This design was run with a modified .lib file in place of the original IHP SG13G2 PDK's. Gate delays, capacitances and power were changed (see the excerpt below), so these are not the results of the original IHP SG13G2. The PDK's .lef, .gds and wire RC files are unchanged.

==> src/rtl/multicycle_control_unit_if.sv <==
// Control/status bundle between the multi-cycle controller and the RV32I datapath.
// retired_cnt exists only when CTRL_RETIRE_CNT_EN is defined.
interface multicycle_control_unit_if #(
    parameter int unsigned INSTR_WIDTH   = 32,
    parameter int unsigned ALUCTRL_WIDTH = 3
`ifdef CTRL_RETIRE_CNT_EN
    ,
    parameter int unsigned CNT_WIDTH     = 32
`endif
);
    logic [INSTR_WIDTH-1:0]   instr;
    logic                     EQ;
    logic                     mem_ready;
    logic                     fetch_req;
    logic                     IRWrite;
    logic                     PCWrite;
    logic                     PCsrc;
    logic                     RegWrite;
    logic [ALUCTRL_WIDTH-1:0] ALUctrl;
    logic                     ALUsrc;
    logic [1:0]               ImmSrc;
    logic                     MemRead;
    logic                     MemWrite;
    logic                     ResultSrc;
    logic                     trap;
    logic [1:0]               trap_cause;
`ifdef CTRL_RETIRE_CNT_EN
    logic [CNT_WIDTH-1:0]     retired_cnt;
`endif

    modport master (
        input  instr, EQ, mem_ready,
        output fetch_req, IRWrite, PCWrite, PCsrc, RegWrite, ALUctrl, ALUsrc, ImmSrc,
               MemRead, MemWrite, ResultSrc, trap, trap_cause
`ifdef CTRL_RETIRE_CNT_EN
        ,
        output retired_cnt
`endif
    );

    modport slave (
        output instr, EQ, mem_ready,
        input  fetch_req, IRWrite, PCWrite, PCsrc, RegWrite, ALUctrl, ALUsrc, ImmSrc,
               MemRead, MemWrite, ResultSrc, trap, trap_cause
`ifdef CTRL_RETIRE_CNT_EN
        ,
        input  retired_cnt
`endif
    );
endinterface

==> src/rtl/multicycle_control_unit.sv <==
// Multi-cycle RV32I controller: FETCH/DECODE/EXECUTE/MEM/WRITEBACK with memory timeout trap.
// Optional retired-instruction counter enabled by defining CTRL_RETIRE_CNT_EN.
module multicycle_control_unit #(
    parameter int unsigned INSTR_WIDTH    = 32,
    parameter int unsigned ALUCTRL_WIDTH  = 3,
    parameter int unsigned TIMEOUT_CYCLES = 16
`ifdef CTRL_RETIRE_CNT_EN
    ,
    parameter int unsigned CNT_WIDTH      = 32
`endif
) (
    input  logic                       clk,
    input  logic                       rst_n,
    multicycle_control_unit_if.master  ctrl
);
    localparam int unsigned WaitW = $clog2(TIMEOUT_CYCLES + 1);
    localparam logic [WaitW-1:0] WaitLimit = WaitW'(TIMEOUT_CYCLES - 1);

    typedef enum logic [2:0] {StFetch, StDecode, StExecute, StMem, StWriteback, StTrap} state_e;

    state_e           state_q, state_d;
    logic [WaitW-1:0] wait_q, wait_d;
    logic             trap_q;
    logic [1:0]       cause_q, cause_d;
    logic             retire;

    logic [6:0] opcode;
    logic [2:0] funct3;
    logic       funct7_b5;
    logic       is_r, is_addi, is_lw, is_sw, is_beq, is_bne, legal;
    logic [2:0] alu_op;
    logic       alu_src;
    logic [1:0] imm_src;
    logic       unused_instr;

    assign opcode       = ctrl.instr[6:0];
    assign funct3       = ctrl.instr[14:12];
    assign funct7_b5    = ctrl.instr[30];
    assign unused_instr = ^ctrl.instr;

    always_comb begin
        {is_r, is_addi, is_lw, is_sw, is_beq, is_bne} = '0;
        legal   = 1'b1;
        alu_op  = 3'b000;
        alu_src = 1'b0;
        imm_src = 2'b00;
        case (opcode)
            7'b0110011: begin
                is_r = 1'b1;
                case (funct3)
                    3'b000:  alu_op = funct7_b5 ? 3'b001 : 3'b000;
                    3'b111:  alu_op = 3'b010;
                    3'b110:  alu_op = 3'b011;
                    3'b010:  alu_op = 3'b101;
                    default: legal = 1'b0;
                endcase
            end
            7'b0010011: begin is_addi = 1'b1; alu_src = 1'b1; end
            7'b0000011: begin is_lw = 1'b1; alu_src = 1'b1; end
            7'b0100011: begin is_sw = 1'b1; alu_src = 1'b1; imm_src = 2'b01; end
            7'b1100011: begin
                alu_op  = 3'b001;
                imm_src = 2'b10;
                is_beq  = (funct3 == 3'b000);
                is_bne  = (funct3 == 3'b001);
                legal   = is_beq | is_bne;
            end
            default: legal = 1'b0;
        endcase
    end

    always_comb begin
        state_d = state_q;
        wait_d  = '0;
        cause_d = cause_q;
        retire  = 1'b0;
        case (state_q)
            StFetch: begin
                if (ctrl.mem_ready) begin
                    state_d = StDecode;
                end else if (wait_q == WaitLimit) begin
                    state_d = StTrap;
                    cause_d = 2'b10;
                end else begin
                    wait_d = wait_q + 1'b1;
                end
            end
            StDecode: begin
                state_d = legal ? StExecute : StTrap;
                if (!legal) cause_d = 2'b01;
            end
            StExecute: begin
                if (is_beq | is_bne) begin
                    state_d = StFetch;
                    retire  = 1'b1;
                end else if (is_lw | is_sw) begin
                    state_d = StMem;
                end else begin
                    state_d = StWriteback;
                end
            end
            StMem: begin
                if (ctrl.mem_ready) begin
                    state_d = is_lw ? StWriteback : StFetch;
                    retire  = is_sw;
                end else if (wait_q == WaitLimit) begin
                    state_d = StTrap;
                    cause_d = 2'b11;
                end else begin
                    wait_d = wait_q + 1'b1;
                end
            end
            StWriteback: begin
                state_d = StFetch;
                retire  = 1'b1;
            end
            default: state_d = StTrap;
        endcase
    end

    always_comb begin
        ctrl.fetch_req = 1'b0;
        ctrl.IRWrite   = 1'b0;
        ctrl.PCWrite   = 1'b0;
        ctrl.PCsrc     = 1'b0;
        ctrl.RegWrite  = 1'b0;
        ctrl.ALUctrl   = '0;
        ctrl.ALUsrc    = 1'b0;
        ctrl.ImmSrc    = 2'b00;
        ctrl.MemRead   = 1'b0;
        ctrl.MemWrite  = 1'b0;
        ctrl.ResultSrc = 1'b0;
        // Datapath controls stay valid from EXECUTE through the end of the instruction.
        if (state_q inside {StExecute, StMem, StWriteback}) begin
            ctrl.ALUctrl = ALUCTRL_WIDTH'(alu_op);
            ctrl.ALUsrc  = alu_src;
            ctrl.ImmSrc  = imm_src;
        end
        case (state_q)
            StFetch: begin
                ctrl.fetch_req = 1'b1;
                ctrl.IRWrite   = ctrl.mem_ready;
            end
            StExecute: begin
                ctrl.PCWrite = is_beq | is_bne;
                ctrl.PCsrc   = (is_beq & ctrl.EQ) | (is_bne & ~ctrl.EQ);
            end
            StMem: begin
                ctrl.MemRead  = is_lw;
                ctrl.MemWrite = is_sw;
                ctrl.PCWrite  = is_sw & ctrl.mem_ready;
            end
            StWriteback: begin
                ctrl.RegWrite  = 1'b1;
                ctrl.PCWrite   = 1'b1;
                ctrl.ResultSrc = is_lw;
            end
            default: ;
        endcase
        if (!rst_n) begin
            ctrl.fetch_req = 1'b0;
            ctrl.IRWrite   = 1'b0;
            ctrl.PCWrite   = 1'b0;
            ctrl.RegWrite  = 1'b0;
            ctrl.MemRead   = 1'b0;
            ctrl.MemWrite  = 1'b0;
        end
    end

    assign ctrl.trap       = trap_q;
    assign ctrl.trap_cause = cause_q;

`ifdef CTRL_RETIRE_CNT_EN
    logic [CNT_WIDTH-1:0] cnt_q;
    assign ctrl.retired_cnt = cnt_q;
`endif

    always_ff @(posedge clk) begin
        if (!rst_n) begin
            state_q <= StFetch;
            wait_q  <= '0;
            trap_q  <= 1'b0;
            cause_q <= 2'b00;
`ifdef CTRL_RETIRE_CNT_EN
            cnt_q   <= '0;
`endif
        end else begin
            state_q <= state_d;
            wait_q  <= wait_d;
            trap_q  <= trap_q | (state_d == StTrap);
            cause_q <= cause_d;
`ifdef CTRL_RETIRE_CNT_EN
            if (retire) cnt_q <= cnt_q + 1'b1;
`endif
        end
    end
endmodule
==> src/flat_wrapper.sv <==
// flat-port wrapper written by rule: the top's interface ports become plain ports
module multicycle_control_unit_flat 
#(
    parameter int unsigned INSTR_WIDTH    = 32,
    parameter int unsigned ALUCTRL_WIDTH  = 3,
    parameter int unsigned TIMEOUT_CYCLES = 16

)
  (clk, rst_n, ctrl_instr, ctrl_EQ, ctrl_mem_ready, ctrl_fetch_req, ctrl_IRWrite, ctrl_PCWrite, ctrl_PCsrc, ctrl_RegWrite, ctrl_ALUctrl, ctrl_ALUsrc, ctrl_ImmSrc, ctrl_MemRead, ctrl_MemWrite, ctrl_ResultSrc, ctrl_trap, ctrl_trap_cause);
  multicycle_control_unit_if #(.INSTR_WIDTH(INSTR_WIDTH), .ALUCTRL_WIDTH(ALUCTRL_WIDTH)) ctrl_i ();
  input  logic clk;
  input  logic rst_n;
  input wire logic [$bits(ctrl_i.instr)-1:0] ctrl_instr;
  input wire logic [$bits(ctrl_i.EQ)-1:0] ctrl_EQ;
  input wire logic [$bits(ctrl_i.mem_ready)-1:0] ctrl_mem_ready;
  output wire logic [$bits(ctrl_i.fetch_req)-1:0] ctrl_fetch_req;
  output wire logic [$bits(ctrl_i.IRWrite)-1:0] ctrl_IRWrite;
  output wire logic [$bits(ctrl_i.PCWrite)-1:0] ctrl_PCWrite;
  output wire logic [$bits(ctrl_i.PCsrc)-1:0] ctrl_PCsrc;
  output wire logic [$bits(ctrl_i.RegWrite)-1:0] ctrl_RegWrite;
  output wire logic [$bits(ctrl_i.ALUctrl)-1:0] ctrl_ALUctrl;
  output wire logic [$bits(ctrl_i.ALUsrc)-1:0] ctrl_ALUsrc;
  output wire logic [$bits(ctrl_i.ImmSrc)-1:0] ctrl_ImmSrc;
  output wire logic [$bits(ctrl_i.MemRead)-1:0] ctrl_MemRead;
  output wire logic [$bits(ctrl_i.MemWrite)-1:0] ctrl_MemWrite;
  output wire logic [$bits(ctrl_i.ResultSrc)-1:0] ctrl_ResultSrc;
  output wire logic [$bits(ctrl_i.trap)-1:0] ctrl_trap;
  output wire logic [$bits(ctrl_i.trap_cause)-1:0] ctrl_trap_cause;
  assign ctrl_i.instr = ctrl_instr;
  assign ctrl_i.EQ = ctrl_EQ;
  assign ctrl_i.mem_ready = ctrl_mem_ready;
  assign ctrl_fetch_req = ctrl_i.fetch_req;
  assign ctrl_IRWrite = ctrl_i.IRWrite;
  assign ctrl_PCWrite = ctrl_i.PCWrite;
  assign ctrl_PCsrc = ctrl_i.PCsrc;
  assign ctrl_RegWrite = ctrl_i.RegWrite;
  assign ctrl_ALUctrl = ctrl_i.ALUctrl;
  assign ctrl_ALUsrc = ctrl_i.ALUsrc;
  assign ctrl_ImmSrc = ctrl_i.ImmSrc;
  assign ctrl_MemRead = ctrl_i.MemRead;
  assign ctrl_MemWrite = ctrl_i.MemWrite;
  assign ctrl_ResultSrc = ctrl_i.ResultSrc;
  assign ctrl_trap = ctrl_i.trap;
  assign ctrl_trap_cause = ctrl_i.trap_cause;
  multicycle_control_unit #(.INSTR_WIDTH(INSTR_WIDTH), .ALUCTRL_WIDTH(ALUCTRL_WIDTH), .TIMEOUT_CYCLES(TIMEOUT_CYCLES)) u_core (.clk(clk), .rst_n(rst_n), .ctrl(ctrl_i));
endmodule
==> config.mk <==
export PLATFORM = ihp-sg13g2
export DESIGN_NAME = multicycle_control_unit_flat
export DESIGN_NICKNAME = d
export VERILOG_FILES = /design/src/rtl/multicycle_control_unit_if.sv /design/src/rtl/multicycle_control_unit.sv /design/src/flat_wrapper.sv
export SDC_FILE = /design/constraint.sdc
export NUM_CORES = 1
export LEC_CHECK = 0
export BUFFER_PORTS_ARGS = -buffer_cell sg13g2_buf_1
export CAP_MARGIN = 20
export CORE_AREA = 25 25 88 91
export CTS_CLUSTER_SIZE = 7
export DETAILED_ROUTE_END_ITERATION = 8
export DIE_AREA = 0 0 113 116
export LIB_FILES = /design/modified/sg13g2_stdcell_typ_1p20V_25C.lib
export PLACE_DENSITY_LB_ADDON = 0.08
export SETUP_SLACK_MARGIN = 0.1
export SKIP_CTS_REPAIR_TIMING = 1
export SLEW_MARGIN = 0
export SYNTH_ARGS = -nofsm -noshare
export SYNTH_HDL_FRONTEND = slang
export SYNTH_SLANG_ARGS = --single-unit
==> constraint.sdc <==
create_clock -name clk -period 1.3 [get_ports clk]
set_input_delay 0.26 -clock clk [delete_from_list [all_inputs] [get_ports clk]]
set_output_delay 0.26 -clock clk [all_outputs]
set_load 0.02 [all_outputs]
==> ihp-sg13g2_excerpts/config.mk <==
# Some lines of ihp-sg13g2/config.mk
# The design's config.mk overrides what is set with ?=.
export DONT_USE_CELLS += \
sg13g2_lgcp_1 \
sg13g2_sighold \
sg13g2_slgcp_1 \
sg13g2_dfrbp_2
export CORE_MARGIN ?= 17.5
export PLACE_DENSITY ?= 0.65
export MIN_ROUTING_LAYER    ?= Metal2
export MAX_ROUTING_LAYER    ?= Metal5
==> ihp-sg13g2_excerpts/tech.lef <==
# Some lines of ihp-sg13g2/lef/sg13g2_tech.lef
LAYER Metal1
  TYPE ROUTING ;
  DIRECTION HORIZONTAL ;
  PITCH 0.42 ;
  WIDTH 0.16 ;
END Metal1
LAYER Metal2
  TYPE ROUTING ;
  DIRECTION VERTICAL ;
  PITCH 0.48 ;
  WIDTH 0.20 ;
END Metal2
LAYER Metal3
  TYPE ROUTING ;
  DIRECTION HORIZONTAL ;
  PITCH 0.42 ;
  WIDTH 0.20 ;
END Metal3
LAYER Metal4
  TYPE ROUTING ;
  DIRECTION VERTICAL ;
  PITCH 0.48 ;
  WIDTH 0.20 ;
END Metal4
LAYER Metal5
  TYPE ROUTING ;
  DIRECTION HORIZONTAL ;
  PITCH 0.42 ;
  WIDTH 0.20 ;
END Metal5
# Some lines of ihp-sg13g2/lef/sg13g2_stdcell.lef
SITE CoreSite
  CLASS CORE ;
  SIZE 0.48 BY 3.78 ;
END CoreSite
==> ihp-sg13g2_excerpts/setRC.tcl <==
# Some lines of ihp-sg13g2/setRC.tcl
# kohm/um and pF/um, for estimates until the routed wires are extracted.
set_layer_rc -layer Metal2 -resistance 2.53519E-03 -capacitance 1.69121E-04
set_layer_rc -layer Metal3 -resistance 1.54329E-03 -capacitance 1.82832E-04
set_layer_rc -layer Metal4 -resistance 6.31424E-04 -capacitance 1.66454E-04
set_layer_rc -layer Metal5 -resistance 6.84051E-04 -capacitance 8.57431E-05
set_wire_rc -signal -resistance 2.07259E-03 -capacitance 1.73072E-04
set_wire_rc -clock -resistance 2.48603E-03 -capacitance 1.44812E-04
==> ihp-sg13g2_excerpts/modified/cells.lib <==
/* Modified .lib (not the original IHP SG13G2 values) */
/* Excerpt of the modified library that the flow read. Cells: for some kinds of gate, the type with
   the most total area after synthesis of the first run. It also covers part of the worst setup path
   after synthesis of the first run. Some of that path's arcs have their delay table, with only the
   index points near the path's slews and loads. Where several tables fit an arc's edges, the
   slowest sets its delay; tables that set no delay on this path are left out. The other tables are
   samples, cut to their first index points. Everything else is left out. */
/* /design/modified/sg13g2_stdcell_typ_1p20V_25C.lib (modified) */
library (sg13g2_stdcell_typ_1p20V_25C) {
  delay_model : table_lookup;
  capacitive_load_unit (1,pf);
  leakage_power_unit : "1pW";
  time_unit : "1ns";
  voltage_unit : "1V";
  nom_voltage : 1.2;
  power_lut_template (POWER_7x7ds1) {
    variable_1 : input_transition_time;
    variable_2 : total_output_net_capacitance;
  }
  lu_table_template (TIMING_DELAY_7x7ds1) {
    variable_1 : input_net_transition;
    variable_2 : total_output_net_capacitance;
  }
  power_lut_template (passive_POWER_7x1ds1) {
    variable_1 : input_transition_time;
  }
  cell (sg13g2_a21o_1) {
    area : 12.7008;
    pin (X) {
      direction : "output";
      function : "((A1*A2)+B1)";
      max_capacitance : 0.3;
      timing () {
        related_pin : "A2";
        timing_sense : positive_unate;
        timing_type : combinational;
        when : "!B1";
        cell_rise (TIMING_DELAY_7x7ds1) {
          index_1 ("0.0966, 0.174, 0.3294, 0.6408");
          index_2 ("0.001, 0.0234, 0.039");
          values ( \
            "0.0872541, 0.139802, 0.17229", \
            "0.105207, 0.158565, 0.191106", \
            "0.13229, 0.187106, 0.219643", \
            "0.171736, 0.230358, 0.263133" \
          );
        }
      }
    }
    pin (A1) {
      direction : "input";
      capacitance : 0.00209254;
    }
    pin (A2) {
      direction : "input";
      capacitance : 0.00216165;
    }
    pin (B1) {
      direction : "input";
      capacitance : 0.00202636;
    }
  }
  cell (sg13g2_a21oi_1) {
    area : 9.072;
    cell_leakage_power : 98.4502;
    pin (Y) {
      direction : "output";
      function : "!((A1*A2)+B1)";
      max_capacitance : 0.3;
      internal_power () {
        related_pin : "B1";
        rise_power (POWER_7x7ds1) {
          index_1 ("0.0186, 0.0966");
          index_2 ("0.001, 0.0234");
          values ( \
            "0.00313079, 0.00375545", \
            "0.0030478, 0.00340801" \
          );
        }
      }
    }
    pin (A1) {
      direction : "input";
      capacitance : 0.00232072;
    }
    pin (A2) {
      direction : "input";
      capacitance : 0.00234811;
    }
    pin (B1) {
      direction : "input";
      capacitance : 0.00221628;
    }
  }
  cell (sg13g2_and2_1) {
    area : 9.072;
    cell_leakage_power : 188.526;
    pin (X) {
      direction : "output";
      function : "(A*B)";
      max_capacitance : 0.3;
      timing () {
        related_pin : "A";
        timing_sense : positive_unate;
        timing_type : combinational;
        cell_rise (TIMING_DELAY_7x7ds1) {
          index_1 ("0.0186, 0.0966, 0.174");
          index_2 ("0.001, 0.0234");
          values ( \
            "0.0676235, 0.137784", \
            "0.100457, 0.17161", \
            "0.122003, 0.193999" \
          );
        }
      }
    }
    pin (A) {
      direction : "input";
      capacitance : 0.0019832;
    }
    pin (B) {
      direction : "input";
      capacitance : 0.00197817;
    }
  }
  cell (sg13g2_buf_4) {
    area : 14.5152;
    cell_leakage_power : 273.257;
    pin (X) {
      direction : "output";
      function : "A";
      max_capacitance : 1.2;
      timing () {
        related_pin : "A";
        timing_sense : positive_unate;
        timing_type : combinational;
        cell_fall (TIMING_DELAY_7x7ds1) {
          index_1 ("0.0186, 0.0966, 0.174");
          index_2 ("0.001, 0.0936");
          values ( \
            "0.0412134, 0.0835864", \
            "0.0658978, 0.108936", \
            "0.0821865, 0.126602" \
          );
        }
      }
    }
    pin (A) {
      direction : "input";
      capacitance : 0.00359109;
    }
  }
  cell (sg13g2_dfrbpq_1) {
    area : 48.9888;
    cell_leakage_power : 342.046;
    pin (Q) {
      direction : "output";
      function : "IQ";
      max_capacitance : 0.3;
      timing () {
        related_pin : "CLK";
        timing_sense : non_unate;
        timing_type : rising_edge;
        cell_rise (TIMING_DELAY_7x7ds1) {
          index_1 ("0.0186, 0.0966, 0.174");
          index_2 ("0.001, 0.0234");
          values ( \
            "0.143807, 0.203832", \
            "0.178372, 0.238926", \
            "0.201988, 0.26243" \
          );
        }
      }
    }
    pin (CLK) {
      direction : "input";
      capacitance : 0.0026312;
      internal_power () {
        rise_power (passive_POWER_7x1ds1) {
          index_1 ("0.0186, 0.0966");
          values ( \
            "0.0161283, 0.0155643" \
          );
        }
      }
    }
    pin (D) {
      direction : "input";
      capacitance : 0.00134864;
    }
    pin (RESET_B) {
      direction : "input";
      capacitance : 0.00483233;
    }
    ff (IQ,IQN) {
      clear : "RESET_B'";
      clocked_on : "CLK";
      next_state : "D";
    }
  }
  cell (sg13g2_inv_1) {
    area : 5.4432;
    cell_leakage_power : 59.853;
    pin (Y) {
      direction : "output";
      function : "!(A)";
      max_capacitance : 0.3;
      timing () {
        related_pin : "A";
        timing_sense : negative_unate;
        timing_type : combinational;
        cell_rise (TIMING_DELAY_7x7ds1) {
          index_1 ("0.0186, 0.0966");
          index_2 ("0.001, 0.0234, 0.039");
          values ( \
            "0.0115162, 0.0475423, 0.0717567", \
            "0.0223067, 0.0713322, 0.0965115" \
          );
        }
      }
    }
    pin (A) {
      direction : "input";
      capacitance : 0.00298215;
    }
  }
  cell (sg13g2_mux2_1) {
    area : 18.144;
    cell_leakage_power : 256.193;
    pin (X) {
      direction : "output";
      function : "(!S*A0)+(S*A1)";
      max_capacitance : 0.3;
      timing () {
        related_pin : "A0";
        timing_sense : positive_unate;
        timing_type : combinational;
        cell_rise (TIMING_DELAY_7x7ds1) {
          index_1 ("0.0186, 0.0966, 0.174");
          index_2 ("0.001, 0.0234");
          values ( \
            "0.0552114, 0.104564", \
            "0.0800298, 0.129615", \
            "0.0969185, 0.147128" \
          );
        }
      }
    }
    pin (A0) {
      direction : "input";
      capacitance : 0.00197419;
    }
    pin (A1) {
      direction : "input";
      capacitance : 0.00204807;
    }
    pin (S) {
      direction : "input";
      capacitance : 0.00358572;
    }
  }
  cell (sg13g2_nand2_1) {
    area : 7.2576;
    cell_leakage_power : 93.4324;
    pin (Y) {
      direction : "output";
      function : "!(A*B)";
      max_capacitance : 0.3;
    }
    pin (A) {
      direction : "input";
      capacitance : 0.00279935;
    }
    pin (B) {
      direction : "input";
      capacitance : 0.00288878;
    }
  }
  cell (sg13g2_nand2b_2) {
    area : 14.5152;
    pin (Y) {
      direction : "output";
      function : "!(!A_N*B)";
      max_capacitance : 0.6;
      timing () {
        related_pin : "A_N";
        timing_sense : positive_unate;
        timing_type : combinational;
        cell_fall (TIMING_DELAY_7x7ds1) {
          index_1 ("0.0186, 0.0966, 0.174");
          index_2 ("0.001, 0.0468");
          values ( \
            "0.0808451, 0.180704", \
            "0.117492, 0.217566", \
            "0.142597, 0.243903" \
          );
        }
      }
    }
    pin (A_N) {
      direction : "input";
      capacitance : 0.00213369;
    }
    pin (B) {
      direction : "input";
      capacitance : 0.00544719;
    }
  }
  cell (sg13g2_nor2_1) {
    area : 7.2576;
    cell_leakage_power : 89.5574;
    pin (Y) {
      direction : "output";
      function : "!(A+B)";
      max_capacitance : 0.3;
      internal_power () {
        related_pin : "B";
        rise_power (POWER_7x7ds1) {
          index_1 ("0.0186, 0.0966");
          index_2 ("0.001, 0.0234");
          values ( \
            "0.0033279, 0.00395035", \
            "0.00320362, 0.00357298" \
          );
        }
      }
    }
    pin (A) {
      direction : "input";
      capacitance : 0.00276702;
    }
    pin (B) {
      direction : "input";
      capacitance : 0.00265634;
    }
  }
  cell (sg13g2_nor3_1) {
    area : 9.072;
    pin (Y) {
      direction : "output";
      function : "!(A+B+C)";
      max_capacitance : 0.3;
      timing () {
        related_pin : "B";
        timing_sense : negative_unate;
        timing_type : combinational;
        cell_rise (TIMING_DELAY_7x7ds1) {
          index_1 ("0.0186, 0.0966");
          index_2 ("0.001, 0.0234, 0.039");
          values ( \
            "0.0670491, 0.253955, 0.382513", \
            "0.0906939, 0.28096, 0.409864" \
          );
        }
      }
    }
    pin (A) {
      direction : "input";
      capacitance : 0.00273999;
    }
    pin (B) {
      direction : "input";
      capacitance : 0.00275026;
    }
    pin (C) {
      direction : "input";
      capacitance : 0.00263787;
    }
  }
  cell (sg13g2_o21ai_1) {
    area : 9.072;
    cell_leakage_power : 94.98;
    pin (Y) {
      direction : "output";
      function : "!((A1+A2)*B1)";
      max_capacitance : 0.3;
      timing () {
        related_pin : "A1";
        timing_sense : negative_unate;
        timing_type : combinational;
        cell_rise (TIMING_DELAY_7x7ds1) {
          index_1 ("0.0186, 0.0966, 0.174");
          index_2 ("0.001, 0.0234, 0.039");
          values ( \
            "0.0507995, 0.169957, 0.251548", \
            "0.0724647, 0.194584, 0.276391", \
            "0.0865518, 0.215661, 0.297767" \
          );
        }
      }
    }
    pin (A1) {
      direction : "input";
      capacitance : 0.00310183;
    }
    pin (A2) {
      direction : "input";
      capacitance : 0.00307335;
    }
    pin (B1) {
      direction : "input";
      capacitance : 0.00295286;
    }
  }
  cell (sg13g2_or4_1) {
    area : 14.5152;
    cell_leakage_power : 130.314;
    pin (X) {
      direction : "output";
      function : "(A+B+C+D)";
      max_capacitance : 0.3;
      timing () {
        related_pin : "C";
        timing_sense : positive_unate;
        timing_type : combinational;
        cell_fall (TIMING_DELAY_7x7ds1) {
          index_1 ("0.0186, 0.0966, 0.174");
          index_2 ("0.001, 0.0234");
          values ( \
            "0.0947557, 0.14414", \
            "0.109363, 0.159112", \
            "0.121542, 0.171777" \
          );
        }
      }
    }
    pin (A) {
      direction : "input";
      capacitance : 0.00261373;
    }
    pin (B) {
      direction : "input";
      capacitance : 0.00252212;
    }
    pin (C) {
      direction : "input";
      capacitance : 0.00248903;
    }
    pin (D) {
      direction : "input";
      capacitance : 0.00240611;
    }
  }
  cell (sg13g2_tiehi) {
    area : 7.2576;
    cell_leakage_power : 54.5821;
    pin (L_HI) {
      direction : "output";
      function : "1";
    }
  }
  cell (sg13g2_xor2_1) {
    area : 14.5152;
    cell_leakage_power : 186.665;
    pin (X) {
      direction : "output";
      function : "(A^B)";
      max_capacitance : 0.3;
      timing () {
        related_pin : "A";
        timing_sense : non_unate;
        timing_type : combinational;
        cell_rise (TIMING_DELAY_7x7ds1) {
          index_1 ("0.0186, 0.0966");
          index_2 ("0.001, 0.0234");
          values ( \
            "0.0411083, 0.133467", \
            "0.0611377, 0.156637" \
          );
        }
      }
    }
    pin (A) {
      direction : "input";
      capacitance : 0.00419405;
    }
    pin (B) {
      direction : "input";
      capacitance : 0.003749;
    }
  }
}
The following results are with the modified .lib, not the original.
# [Cells and area after synthesis of the first run, for the excerpt's cell types]
[synth_cells_by_type] cell="dfrbpq_1" n=11 area_um2=538.9
[synth_cells_by_type] cell="a21oi_1" n=12 area_um2=108.9
[synth_cells_by_type] cell="nor2_1" n=14 area_um2=101.6
[synth_cells_by_type] cell="o21ai_1" n=11 area_um2=99.8
[synth_cells_by_type] cell="nand2_1" n=13 area_um2=94.3
[synth_cells_by_type] cell="nor3_1" n=7 area_um2=63.5
[synth_cells_by_type] cell="inv_1" n=10 area_um2=54.4
[synth_cells_by_type] cell="xor2_1" n=3 area_um2=43.5
[synth_cells_by_type] cell="and2_1" n=4 area_um2=36.3
[synth_cells_by_type] cell="buf_4" n=2 area_um2=29.0
[synth_cells_by_type] cell="nand2b_2" n=2 area_um2=29.0
[synth_cells_by_type] cell="or4_1" n=2 area_um2=29.0
[synth_cells_by_type] cell="a21o_1" n=2 area_um2=25.4
[synth_cells_by_type] cell="mux2_1" n=1 area_um2=18.1
[synth_cells_by_type] cell="tiehi" n=1 area_um2=7.3
[synth_cells_by_type] cell="types not in the excerpt (16)" n=34 area_um2=373.7
[synth_cells_by_type] cell="all cells" n=129 area_um2=1652.8

# [Slew, load and delay along the worst setup path after synthesis of the first run]
# No wires, ideal clock.
[synth_path_start] path_kind="in2out" port_arrival_ns=0.2600
[synth_arcs] cell="nand2b_2" arc="A_N to Y" edges="fall to fall" input_transition_ns=0.0000 fanout=3 output_load_pF=0.0076 cell_delay_ns=0.0866
[synth_arcs] cell="or4_1" arc="C to X" edges="fall to fall" input_transition_ns=0.0370 fanout=1 output_load_pF=0.0034 cell_delay_ns=0.1036
[synth_arcs] cell="buf_4" arc="A to X" edges="fall to fall" input_transition_ns=0.0248 fanout=7 output_load_pF=0.0184 cell_delay_ns=0.0512
[synth_arcs] cell="nor3_1" arc="B to Y" edges="fall to rise" input_transition_ns=0.0193 fanout=2 output_load_pF=0.0222 cell_delay_ns=0.2442
[synth_arcs] cell="a21o_1" arc="A2 to X" edges="rise to rise" input_transition_ns=0.2913 fanout=1 output_load_pF=0.0200 cell_delay_ns=0.1718
[synth_capture] arrival_ns=0.9173 required_ns=1.0400 slack_ns=0.1227

The following results are with the modified .lib, not the original.
==> results of run 1 <==
==> path summary, 6_finish.rpt <==
path / startpoint / endpoint / slack (ps) / cells after the start
worst max-delay path: ctrl_instr[2] / ctrl_ALUctrl[1] / 130 / 8
worst min-delay path: u_core.ctrl.trap_cause[0] / u_core.ctrl.trap_cause[0] / 260 / 2
worst max register to register: u_core.wait_q[0] / u_core.ctrl.trap / 300 / 6
worst min register to register: u_core.ctrl.trap_cause[0] / u_core.ctrl.trap_cause[0] / 260 / 2
==> cells in the mapped netlist, types with 3 or more instances <==
| cell type | instances | share of area, % |
|---|---|---|
| sg13g2_dfrbpq_1 | 11 | 33 |
| sg13g2_inv_1 | 10 | 3.3 |
| sg13g2_nor4_1 | 3 | 2.0 |
| sg13g2_o21ai_1 | 11 | 6.0 |
| sg13g2_or2_1 | 3 | 1.6 |
| sg13g2_nand3_1 | 3 | 1.6 |
| sg13g2_nor3_1 | 7 | 3.8 |
| sg13g2_nand2_1 | 13 | 5.7 |
| sg13g2_xor2_1 | 3 | 2.6 |
| sg13g2_a21oi_1 | 12 | 6.6 |
| sg13g2_nand2b_1 | 4 | 2.2 |
| sg13g2_and2_1 | 4 | 2.2 |
| sg13g2_nor2b_1 | 5 | 2.7 |
| sg13g2_nor2_1 | 14 | 6.1 |
| sg13g2_nand3b_1 | 3 | 2.3 |
==> stage by stage <==
step,setup WS [ps],util [%],cells,hold WS [ps],total power (W)
after floorplan,123,-,139,250,0.000818
after global placement,95.0,49.0,174,249,0.000869
after detailed placement,90.7,49.0,174,243,0.000870
after CTS,63.3,49.8,178,264,0.00100
after global routing,77.8,50.9,181,275,0.00104
final,132,50.9,181,259,0.000997
==> metal layers <==
layer,part of all wire [%],vias to the layer above,track usage (%)
Metal1,-,546,-
Metal2,52,471,10.6
Metal3,43,47,5.80
Metal4,5.1,0,0
Metal5,0,-,0
==> sequential cells by signal (all words and copies together), names as in the netlist <==
name	count
u_core.wait_q	5
u_core.state_q	3
u_core.ctrl.trap	1
u_core.ctrl.trap_cause	2
==> logic make-up (layout without fill, tap and decap cells) <==
| group | Yosys count | after routing | synth area share (%) |
|---|---|---|---|
| AOI/OAI and AO/OA | 29 | 29 | 17.2 |
| xor gates and xnor gates | 4 | 4 | 3.51 |
| buffers and inverters | 13 | 55 | 5.49 |
| DFF | 11 | 11 | 32.6 |
| muxes | 1 | 1 | 1.10 |
| other | 1 | 11 | 0.439 |
| and+or+nand+nor | 70 | 70 | 39.6 |
==> placed cells by master (no fill, tap or decap), types with 3 or more instances in the layout <==
master and n:
sg13g2_nand3b_1 3, sg13g2_buf_1 38, sg13g2_nand2b_1 4, sg13g2_nand3_1 3
sg13g2_a21oi_1 12, sg13g2_nor2_1 13, sg13g2_nand2_1 13, sg13g2_tiehi 11
sg13g2_inv_1 11, sg13g2_xor2_1 3, sg13g2_buf_2 6, sg13g2_nor4_1 3
sg13g2_or2_1 3, sg13g2_nor3_1 6, sg13g2_and2_1 4, sg13g2_dfrbpq_1 9
sg13g2_o21ai_1 11, sg13g2_nor2b_1 5
==> worst max-delay path, delay by kind of cell <==
family / cells / cell delay (ps)
and+or+nand+nor: 6 / 550
buffers and inverters: 2 / 90
==> area by class of cell <==
| class | count | area, sq um |
|---|---|---|
| Timing Repair Buffer | 41 | 303 |
| Tie cell | 11 | 79.8 |
| Inverter | 10 | 54.4 |
| Multi-Input combinational cell | 104 | 1030 |
| Clock inverter | 1 | 5.44 |
| Clock buffer | 3 | 27.2 |
| Sequential cell | 11 | 543 |
| Fill cell | 268 | 1970 |
==> power by group <==
part	switching [W]	internal [W]
combinational	0.0000805	0.0000715
clock	0.0000674	0.0000642
sequential	0.0000126	0.000701
total	0.000160	0.000837
==> run summary, run 1 <==
After detailed routing, the Metal3 layer carries 1.66 mm of wire. For the worst-skew pair, the clock arrives at the later sink with an insertion delay of 100 ps. After detailed routing, the average wire length per cell comes to 21.6 um. In the final routing, the length of wire on Metal2 measures 2.04 mm. For the starting DRC count in detailed routing, the log shows 61.

The min-delay analysis places its worst path in the category reg2reg. In this design, the critical path's most frequently occurring cell is sg13g2_or2_1. In the routed design, unresolved DRC markers number 0.

The run finished with clean final reports. The final weighted congestion in routability-driven placement was 0.529; the critical path data arrival time was 910 ps. Dividing the synthesized area by the synthesized cell count gives 12.8 sq um. The worst pin sits at a relative slew slack of 90.2%. In this run the static leakage power is 117 nW.

For the number of antenna violations at the first check in global routing, the log shows 0. STA classifies the critical path endpoint as an output pin. The sequential share of the synthesized area was 32.6%; the die height was 116 um.

Number of port buffers: 31. The run gives 0 as the number of max-fanout violations in the final report. For this run, the detailed router's first-pass iteration total came to 4.

The routed via count divided by cell count came out at 5.88. The x dimension of the die was 113 um. The run gives 5.82 mm as the first-pass GRT wire length. The clock-pin slew of the registers on the worst-case setup and hold paths came out at 40 ps. Overall track demand over capacity in global routing: 3.98%. In this run the cell area of the synthesized design comes to 0.00165 sq mm.

The worst supply voltage drop on vdd was 3.76 mV; the total power density per cell area was 489 mW/mm^2. Slowest library cell on the worst path: sg13g2_and4_1. For this run, the leading register cell type out of synthesis is sg13g2_dfrbpq_1. With fillers left out, the area of the finished cells amounts to 0.00204 sq mm. The fraction of layout cells with a size suffix above 1 is 8.29%, and the layout overhead on the synthesized area is 23.4%. The tools report the starting density of the core as 41.2%. Total clock buffers created by CTS: 3. Across the run, the number of max-cap violations was 0. For the sink count of the clock tree, the log shows 11.

Summed over all failing endpoints, the final setup total negative slack is 0 ps. The tools report the launching element type of the critical path as an input pin. The number of antenna diodes in the final layout is 0.

Derived from the worst setup path, the maximum achievable clock frequency is 856 MHz. In the final design database the tool counted 218 nets. The tools report the floorplan die area as 0.0131 sq mm.

For the worst setup path, the data required time is 1040 ps. For the number of nets still failing antenna checks after routing, the log shows 0. TritonCTS built the clock tree. The critical path goes through buf_1 -> nand2b_2 -> or2_1 -> or2_1 -> nor2_2 -> and4_1 -> and2_1 -> buf_2.

Of all nets on the critical path, the largest fanout is 4. Number of buffers on the longest clock path: 2. The number of synthesis warnings was 1; the maximum level of the CTS H-tree was 1.

In this run the clock root is driven by a sg13g2_buf_2. After synthesis the netlist holds a flip-flop and latch count of 11. The area after detailed placement is 0.00197 sq mm, and the clock tree skew after final layout is 2.45 ps.

The time the final worst path needs with I/O delays and setup works out to 1170 ps. The tools report the final-report hold violation count as 0. Number of failing setup endpoints in the final timing report: 0. The total length of routed Metal4 wires was 199 um; the number of core rows was 17.

The startpoint-to-endpoint class of the critical path is in2out. Entering global routing, the biggest net connects 9 pins. The logs give 958 for the via count of the first global-routing pass and 0 for the residual overflow from global routing. Synthesis instantiated 31 different standard cells from the library.

After technology mapping, the gate count stands at 129. On the worst path, the slowest cell contributes a delay of 150 ps. Setup repair after global routing could not meet its margin everywhere. The fraction of the cycle the final worst path needs is 89.9%, and the number of top-level pins is 53. The well-tap cell count came out at 0. The overall via count from detail_route was 1064.

Count of pins over their slew limit: 0. After floorplanning, the core was sized to cover 0.00401 sq mm. Sum of net half-perimeters after detailed placement: 3.26 mm.

At the pin with the least slew margin, the transition time is 245 ps. The routed design has 3.90 mm of wire.
(Power assumes the default switching activity.)
==> run 2, diff against run 1 <==
CTS_CLUSTER_SIZE = default   (was 7)
RECOVER_POWER = 100   (was default)
The following results are with the modified .lib, not the original.
==> run summary, run 2 (synthesis results as in run 1) <==
The register with the most flip-flops is u_core.wait_q. The highest fanout seen on the critical path works out to 8 (+4). The maximum level of the CTS H-tree came out at 1 (unchanged). The run finished with clean final reports. The time the final worst path needs with I/O delays and setup came out at 1180 ps (+14.4 ps).

Number of antenna violations at the first check in global routing: 0 (unchanged). For the via count of the first global-routing pass, the log shows 958 (unchanged). The first-pass GRT wire length is 5.82 mm (unchanged), and the number of optimization iterations in the first detailed-route pass is 4 (unchanged). The slew at the pin closest to its max-slew limit is 269 ps (+24.5 ps), and the final weighted congestion in routability-driven placement is 0.529 (unchanged). The pin count of the biggest net entering global routing is 9 (unchanged), and the routed via count divided by cell count is 5.85 (-0.56%). Starting DRC count in detailed routing: 69 (+13%). The tools report the final non-filler cell area as 0.00202 sq mm (-0.89%). The die height was 116 um (unchanged).

The worst setup path is launched from a register. The layout overhead on the synthesized area was 22.3%. The number of port buffers was 31 (unchanged). The post-layout net count was 218 (unchanged); the number of nets still failing antenna checks after routing was 0 (unchanged). Setup repair after global routing could not meet its margin everywhere.

For the number of core rows, the log shows 17 (unchanged). The run gives 3.92 mm (+0.46%) as the overall routed net length. Peak clock frequency supported by timing: 845 MHz (-1.2%). The top cell types in the final layout, fill and taps aside, are 38 x sg13g2_buf_1, 14 x sg13g2_nor2_1, 13 x sg13g2_nand2_1, 12 x sg13g2_a21oi_1. The logs give 920 ps (about the same) for the critical path data arrival time and 11 (unchanged) for the sink count of the clock tree.

The final-layout worst hold slack was 257 ps (-2.73 ps). Overall via count from detail_route: 1058 (-0.56%). By startpoint and endpoint, the worst setup path is classified as reg2out. Final-report hold violation count: 0 (unchanged). The commonest non-fill, non-tap cell in the layout is sg13g2_buf_1. The x dimension of the die is 113 um (unchanged). The logs give 3.98% (unchanged) for the overall track demand over capacity in global routing and 0 (unchanged) for the number of max-fanout violations in the final report. TritonCTS built the clock tree. Fraction of layout cells with a size suffix above 1: 6.08% (-2.2 points). The clock tree skew after final layout came out at 2.78 ps (+0.336 ps).

The run gives 3.26 mm (unchanged) as the sum of net half-perimeters after detailed placement. The final sum of negative setup slack was 0 ps (unchanged); the residual overflow from global routing was 0 (unchanged). The filler cell count in the final layout is 269 (+0.37%). The run gives 220 ps (-80 ps) as the slack of the worst reg-to-reg path. The count of pins over their slew limit is 0 (unchanged). The worst supply voltage drop on vdd was 3.94 mV (+4.9%); the floorplan die area was 0.0131 sq mm (unchanged). The root buffer cell chosen for the clock tree is sg13g2_buf_2. The clock-pin slew of the registers on the worst-case setup and hold paths is 40 ps (about the same), and the starting density of the core is 41.2% (unchanged). For the data required time at the worst endpoint, the log shows 1040 ps (about the same).

Relative max-transition margin: 89.3% (-0.98 points). The routed length per instance is 21.7 um (+0.46%). The tightest min-delay check is of the reg2reg type. The fraction of the cycle the final worst path needs came out at 91.0% (+1.1 points). The number of remaining DRC errors came out at 0 (unchanged). The flip-flop count of the largest register, all copies and words added works out to 5 (unchanged). The tools report the capturing element type of the critical path as an output pin. The antenna cell count is 0 (unchanged), and the number of maximum-capacitance violations is 0 (unchanged). The logs give 2 (unchanged) for the number of buffers on the longest clock path and 0.00401 sq mm (unchanged) for the core footprint.

The worst-skew pair later-pin latency came out at 100 ps (about the same). Number of top-level pins: 53 (unchanged). For the total power draw, the log shows 0.000995 W (-0.28%). Leakage power: 118 nW (+0.68%). The area after detailed placement is 0.00197 sq mm (unchanged). The total power density per cell area came out at 492 mW/mm^2 (+0.62%).

The well-tap cell count was 0 (unchanged); the total clock buffers created by CTS was 3 (unchanged). The run gives 0 (unchanged) as the number of failing setup endpoints in the final timing report.
==> run 2: per-layer routing <==
layer | global-route usage (%) | vias to the layer above | wire [um]
Metal5 | 0 | - | 0
Metal2 | 10.6 | 473 | 2070
Metal4 | 0 | 0 | 166
Metal1 | - | 547 | -
Metal3 | 5.80 | 38 | 1680
==> run 2: area by class of cell <==
class	count	area, sq um	share of cell area (%)
multi-input combinational	104	1010	50.1
tie	11	79.8	3.95
clock buffer	3	27.2	1.35
sequential	11	539	26.7
clock inverter	1	5.44	0.269
inverter	10	54.4	2.69
timing repair buffer	41	303	15.0
==> run 2: critical path: stages (launching register included) <==
cell	delay (ps)
sg13g2_dfrbpq_1	230
sg13g2_nor2_1	90
sg13g2_a21oi_1	70
sg13g2_or2_1	80
sg13g2_nor2_2	50
sg13g2_and4_1	150
sg13g2_and2_1	90
sg13g2_buf_2	60
==> run 2: worst paths after layout <==
check                                            endpoint  cells after the start                 startpoint
worst max register to register           u_core.ctrl.trap                      6           u_core.wait_q[0]
worst min register to register  u_core.ctrl.trap_cause[0]                      2  u_core.ctrl.trap_cause[0]
worst max-delay path                      ctrl_ALUctrl[1]                      7          u_core.state_q[0]
worst min-delay path            u_core.ctrl.trap_cause[0]                      2  u_core.ctrl.trap_cause[0]
==> run 2: through the flow <==
stage / instances / util [%] / setup WS [ps]
final: 181 / 50.4 / 117
after global routing: 181 / 50.4 / 34.2
after CTS: 178 / 49.8 / 63.3
after detailed placement: 174 / 49.0 / 90.7
after global placement: 174 / 49.0 / 95.0
after floorplan: 139 / - / 123
==> run 2: power breakdown <==
group          switching (W)  internal (W)
sequential         0.0000122      0.000699
clock              0.0000677     0.0000642
combinational      0.0000804     0.0000709
total               0.000160      0.000834
==> run 3, diff against run 2 <==
ABC_AREA = 1   (was default)
The following results are with the modified .lib, not the original.
==> run summary, run 3 <==
The run finished with clean final reports. The internal power consumption is 0.000902 W (+8.1%). The fraction of layout cells with a size suffix above 1 is 7.45% (+1.4 points).

Net switching share of the total power: 19.0% (+2.9 points). For the overall via count from detail_route, the log shows 953 (-9.9%). Flip-flop count of the largest register, all copies and words added: 5 (unchanged).

Number of nets still failing antenna checks after routing: 0 (unchanged). The core footprint was 0.00401 sq mm (unchanged). The logs give 3.47 mm (-12%) for the overall routed net length and 995 (+3.9%) for the via count of the first global-routing pass.

Of all cell types, the one taking the most synthesized area is sg13g2_dfrbpq_1. The leakage power was 121 nW (+2.6%). The worst register-to-register path begins at u_core.state_q[1]. By startpoint and endpoint, the worst setup path is classified as in2out. The simple-gate share of the synthesized area was 39.6% (about the same). The synthesized-area fraction occupied by xor and xnor cells was 0.890% (-2.6 points); the number of port buffers was 31 (unchanged). Traced cell by cell, the critical path runs through buf_1 -> nand2_1 -> or4_2 -> nor2_1 -> inv_1 -> nor3_1 -> a21o_1 -> buf_1. Total clock buffers created by CTS: 3 (unchanged). The worst setup path is launched from an input pin. Among all cell types in the netlist, the one instantiated most often is sg13g2_inv_1. The main combinational cell family by area after synthesis is simple AND/OR/NAND/NOR gates.

The total buffers and inverters traversed by the critical path was 3 (+2). The number of maximum-capacitance violations was 0 (unchanged). The clock tree skew after final layout came out at 2.60 ps (-0.183 ps). The clock-pin slew of the registers on the worst-case setup and hold paths is 40 ps (about the same).

The final weighted congestion in routability-driven placement is 0.515 (-2.6%), and the reported net switching power is 0.000212 W (+32%). Stage delay of the slowest cell on the critical path: 140 ps (-90 ps). The die height came out at 116 um (unchanged).

The data required time at the worst endpoint is 1040 ps (about the same), and the portion of total power attributed to the clock network is 11.6% (-1.7 points). The routed via count divided by cell count is 5.07 (-13%). The slew at the pin closest to its max-slew limit was 226 ps (-42.7 ps). Setup repair after global routing left no endpoint under its margin. The capturing element type of the critical path was an output pin. The share of total power in sequential cells was 68.2% (-3.3 points). In this run the most critical hold path is launched from u_core.ctrl.trap_cause[0]. The portion of synthesized cell area occupied by the leading cell type came out at 33.0% (+0.43 points). The run gives 40.7% (-0.54 points) as the starting density of the core.

The highest fanout seen on the critical path was 3 (-5). Maximum level of the CTS H-tree: 1 (unchanged). The slack of the worst reg-to-reg path is 360 ps (+140 ps). In the layout the commonest cells are 35 x sg13g2_buf_1, 32 x sg13g2_inv_1, 23 x sg13g2_nor2_1, 19 x sg13g2_a21oi_1. The total standard cell area after synthesis came out at 0.00163 sq mm (-1.3%).

The number of optimization iterations in the first detailed-route pass came out at 3 (-1). The overall track demand over capacity in global routing was 3.78% (-0.20 points); the well-tap cell count was 0 (unchanged). The sequential share of the synthesized area was 33.0% (+0.43 points).

The instance count of the mapped netlist was 140 (+8.5%); the number of top-level pins was 53 (unchanged). The x dimension of the die works out to 113 um (unchanged). The tools report the sum of net half-perimeters after detailed placement as 2.99 mm (-8.4%). The tools report the final-report hold violation count as 0 (unchanged). The worst hold path terminates at u_core.ctrl.trap_cause[0].

The register bit total from synthesis is 11 (unchanged), and the first-pass GRT wire length is 5.64 mm (-3.1%). TritonCTS built the clock tree. The most numerous cell type found on the critical path is sg13g2_buf_1.

Routed length per instance: 18.4 um (-15%). The endpoint identified for the worst register-to-register timing path is u_core.ctrl.trap_cause[1]. The run gives 2 (unchanged) as the number of buffers on the longest clock path.

The number of synthesis warnings is 1 (unchanged). For the worst-skew pair later-pin latency, the log shows 100 ps (about the same). Sorting the synthesized cells by area gives the leading types as sg13g2_dfrbpq_1 33%, sg13g2_a21oi_1 10%, sg13g2_inv_1 10%, sg13g2_nor2_1 9.8%, sg13g2_nor3_1 5.6%.

Multiplexer share of the synthesized area: 0% (-1.1 points). The mean post-synth cell area is 11.7 sq um (-9.1%), and the logic gate share of total power is 20.2% (+5.0 points). The logs give 0 (unchanged) for the number of antenna violations at the first check in global routing and 889 MHz (+5.1%) for the peak clock frequency supported by timing.

The tools report the number of core rows as 17 (unchanged). The utilization after layout was 48.8% (-1.6 points). For the count of pins over their slew limit, the log shows 0 (unchanged).

Most instantiated flip-flop cell in the synthesis netlist: sg13g2_dfrbpq_1. The run gives 0 (unchanged) as the number of remaining DRC errors. The kind of cell adding the most delay to the critical path was simple AND/OR/NAND/NOR gates. The total power density per cell area works out to 569 mW/mm^2 (+16%).

The hold path depth is 2 (unchanged). The tree is rooted in a sg13g2_buf_2. The layout overhead on the synthesized area came out at 20.0%.

The sink count of the clock tree is 11 (unchanged). The run gives 0 (unchanged) as the number of failing setup endpoints in the final timing report. Leaving out fill and tap cells, the most frequent cell in the layout is sg13g2_buf_1.

The worst reg2reg path depth came out at 10 (+4). The number of distinct library cells after synthesis is 26 (-16%). The fraction of the mapped netlist area in compound gates is 15.1% (-2.1 points), and the number of max-fanout violations in the final report is 0 (unchanged). Pin count of the biggest net entering global routing: 8 (-1). The fraction of the cycle the final worst path needs is 86.6% (-4.4 points), and the antenna cell count is 0 (unchanged).

The path class of the tightest hold or removal check is reg2reg. The post-layout net count was 225 (+3.2%); the floorplan die area was 0.0131 sq mm (unchanged). More flip-flops sit in one register than any other, and that register is u_core.wait_q.

The critical path data arrival time came out at 870 ps (-50 ps). In the synthesized netlist, the cells that appear most often are 30 x sg13g2_inv_1, 22 x sg13g2_nor2_1, 18 x sg13g2_a21oi_1, 11 x sg13g2_dfrbpq_1, 10 x sg13g2_nor3_1. The logs give 4.20 mV (+6.5%) for the worst supply voltage drop on vdd and 91.0% (+1.7 points) for the relative max-transition margin. The starting DRC count in detailed routing was 60 (-13%); the final sum of negative setup slack was 0 ps (unchanged). The tools report the residual overflow from global routing as 0 (unchanged).

The slowest library cell on the worst path is sg13g2_or4_2. Time the final worst path needs with I/O delays and setup: 1130 ps (-57.5 ps).
## run 3: routing by layer
metal   track usage, %  vias up  wire [um]
Metal4               0        0          7
Metal5               0        -          0
Metal1               -      534          -
Metal3            6.52        2       1630
Metal2            8.79      417       1830
## run 3: power groups by stage
stage          clock, W  sequential [W]  combinational, W
4_1_cts        0.000135        0.000761          0.000229
2_1_floorplan         0        0.000776          0.000149
5_1_grt        0.000153        0.000761          0.000254
6_report       0.000129        0.000760          0.000225
3_5_place_dp          0        0.000769          0.000228
3_3_place_gp          0        0.000769          0.000226
## run 3: worst max path at each step
stage,from,end,cells past startpoint
after floorplan,ctrl_instr[2],ctrl_PCWrite,6
after global placement,ctrl_instr[5],ctrl_PCWrite,9
after detailed placement,ctrl_instr[5],ctrl_PCWrite,9
after CTS,ctrl_instr[5],ctrl_PCWrite,9
after global routing,ctrl_instr[4],ctrl_PCWrite,10
final,ctrl_instr[1],ctrl_PCWrite,8
## run 3: logic make-up after synthesis
family                    after synthesis
and+or+nand+nor                        70
buffers and inverters                  32
AOI/OAI and AO/OA                      25
DFF                                    11
xor gates and xnor gates                1
other                                   1
## run 3: final cells by class
| cell class | count | area, sq um |
|---|---|---|
| clock buffer | 3 | 27.2 |
| clock inverter | 1 | 5.44 |
| fill | 265 | 2050 |
| inverter | 31 | 169 |
| multi-input combinational | 96 | 884 |
| sequential | 11 | 539 |
| tie | 11 | 79.8 |
| timing repair buffer | 35 | 254 |
## run 3: worst min-delay path, cell delays in order, from the launching register on
cell	delay (ps)
sg13g2_dfrbpq_1	160
sg13g2_inv_1	20
sg13g2_a21oi_1	30
## run 3: through the flow
stage / instances / instance area [sq um] / hold WS [ps] / setup slack, ps / power (W)
finish: 188 / 1960 / 239 / 175 / 0.00111
floorplan: 150 / 1700 / 221 / 136 / 0.000925
global route: 188 / 1960 / 261 / 78.9 / 0.00117
global placement: 181 / 1930 / 232 / 185 / 0.000994
CTS: 185 / 1960 / 243 / 169 / 0.00112
detailed placement: 181 / 1930 / 232 / 170 / 0.000997
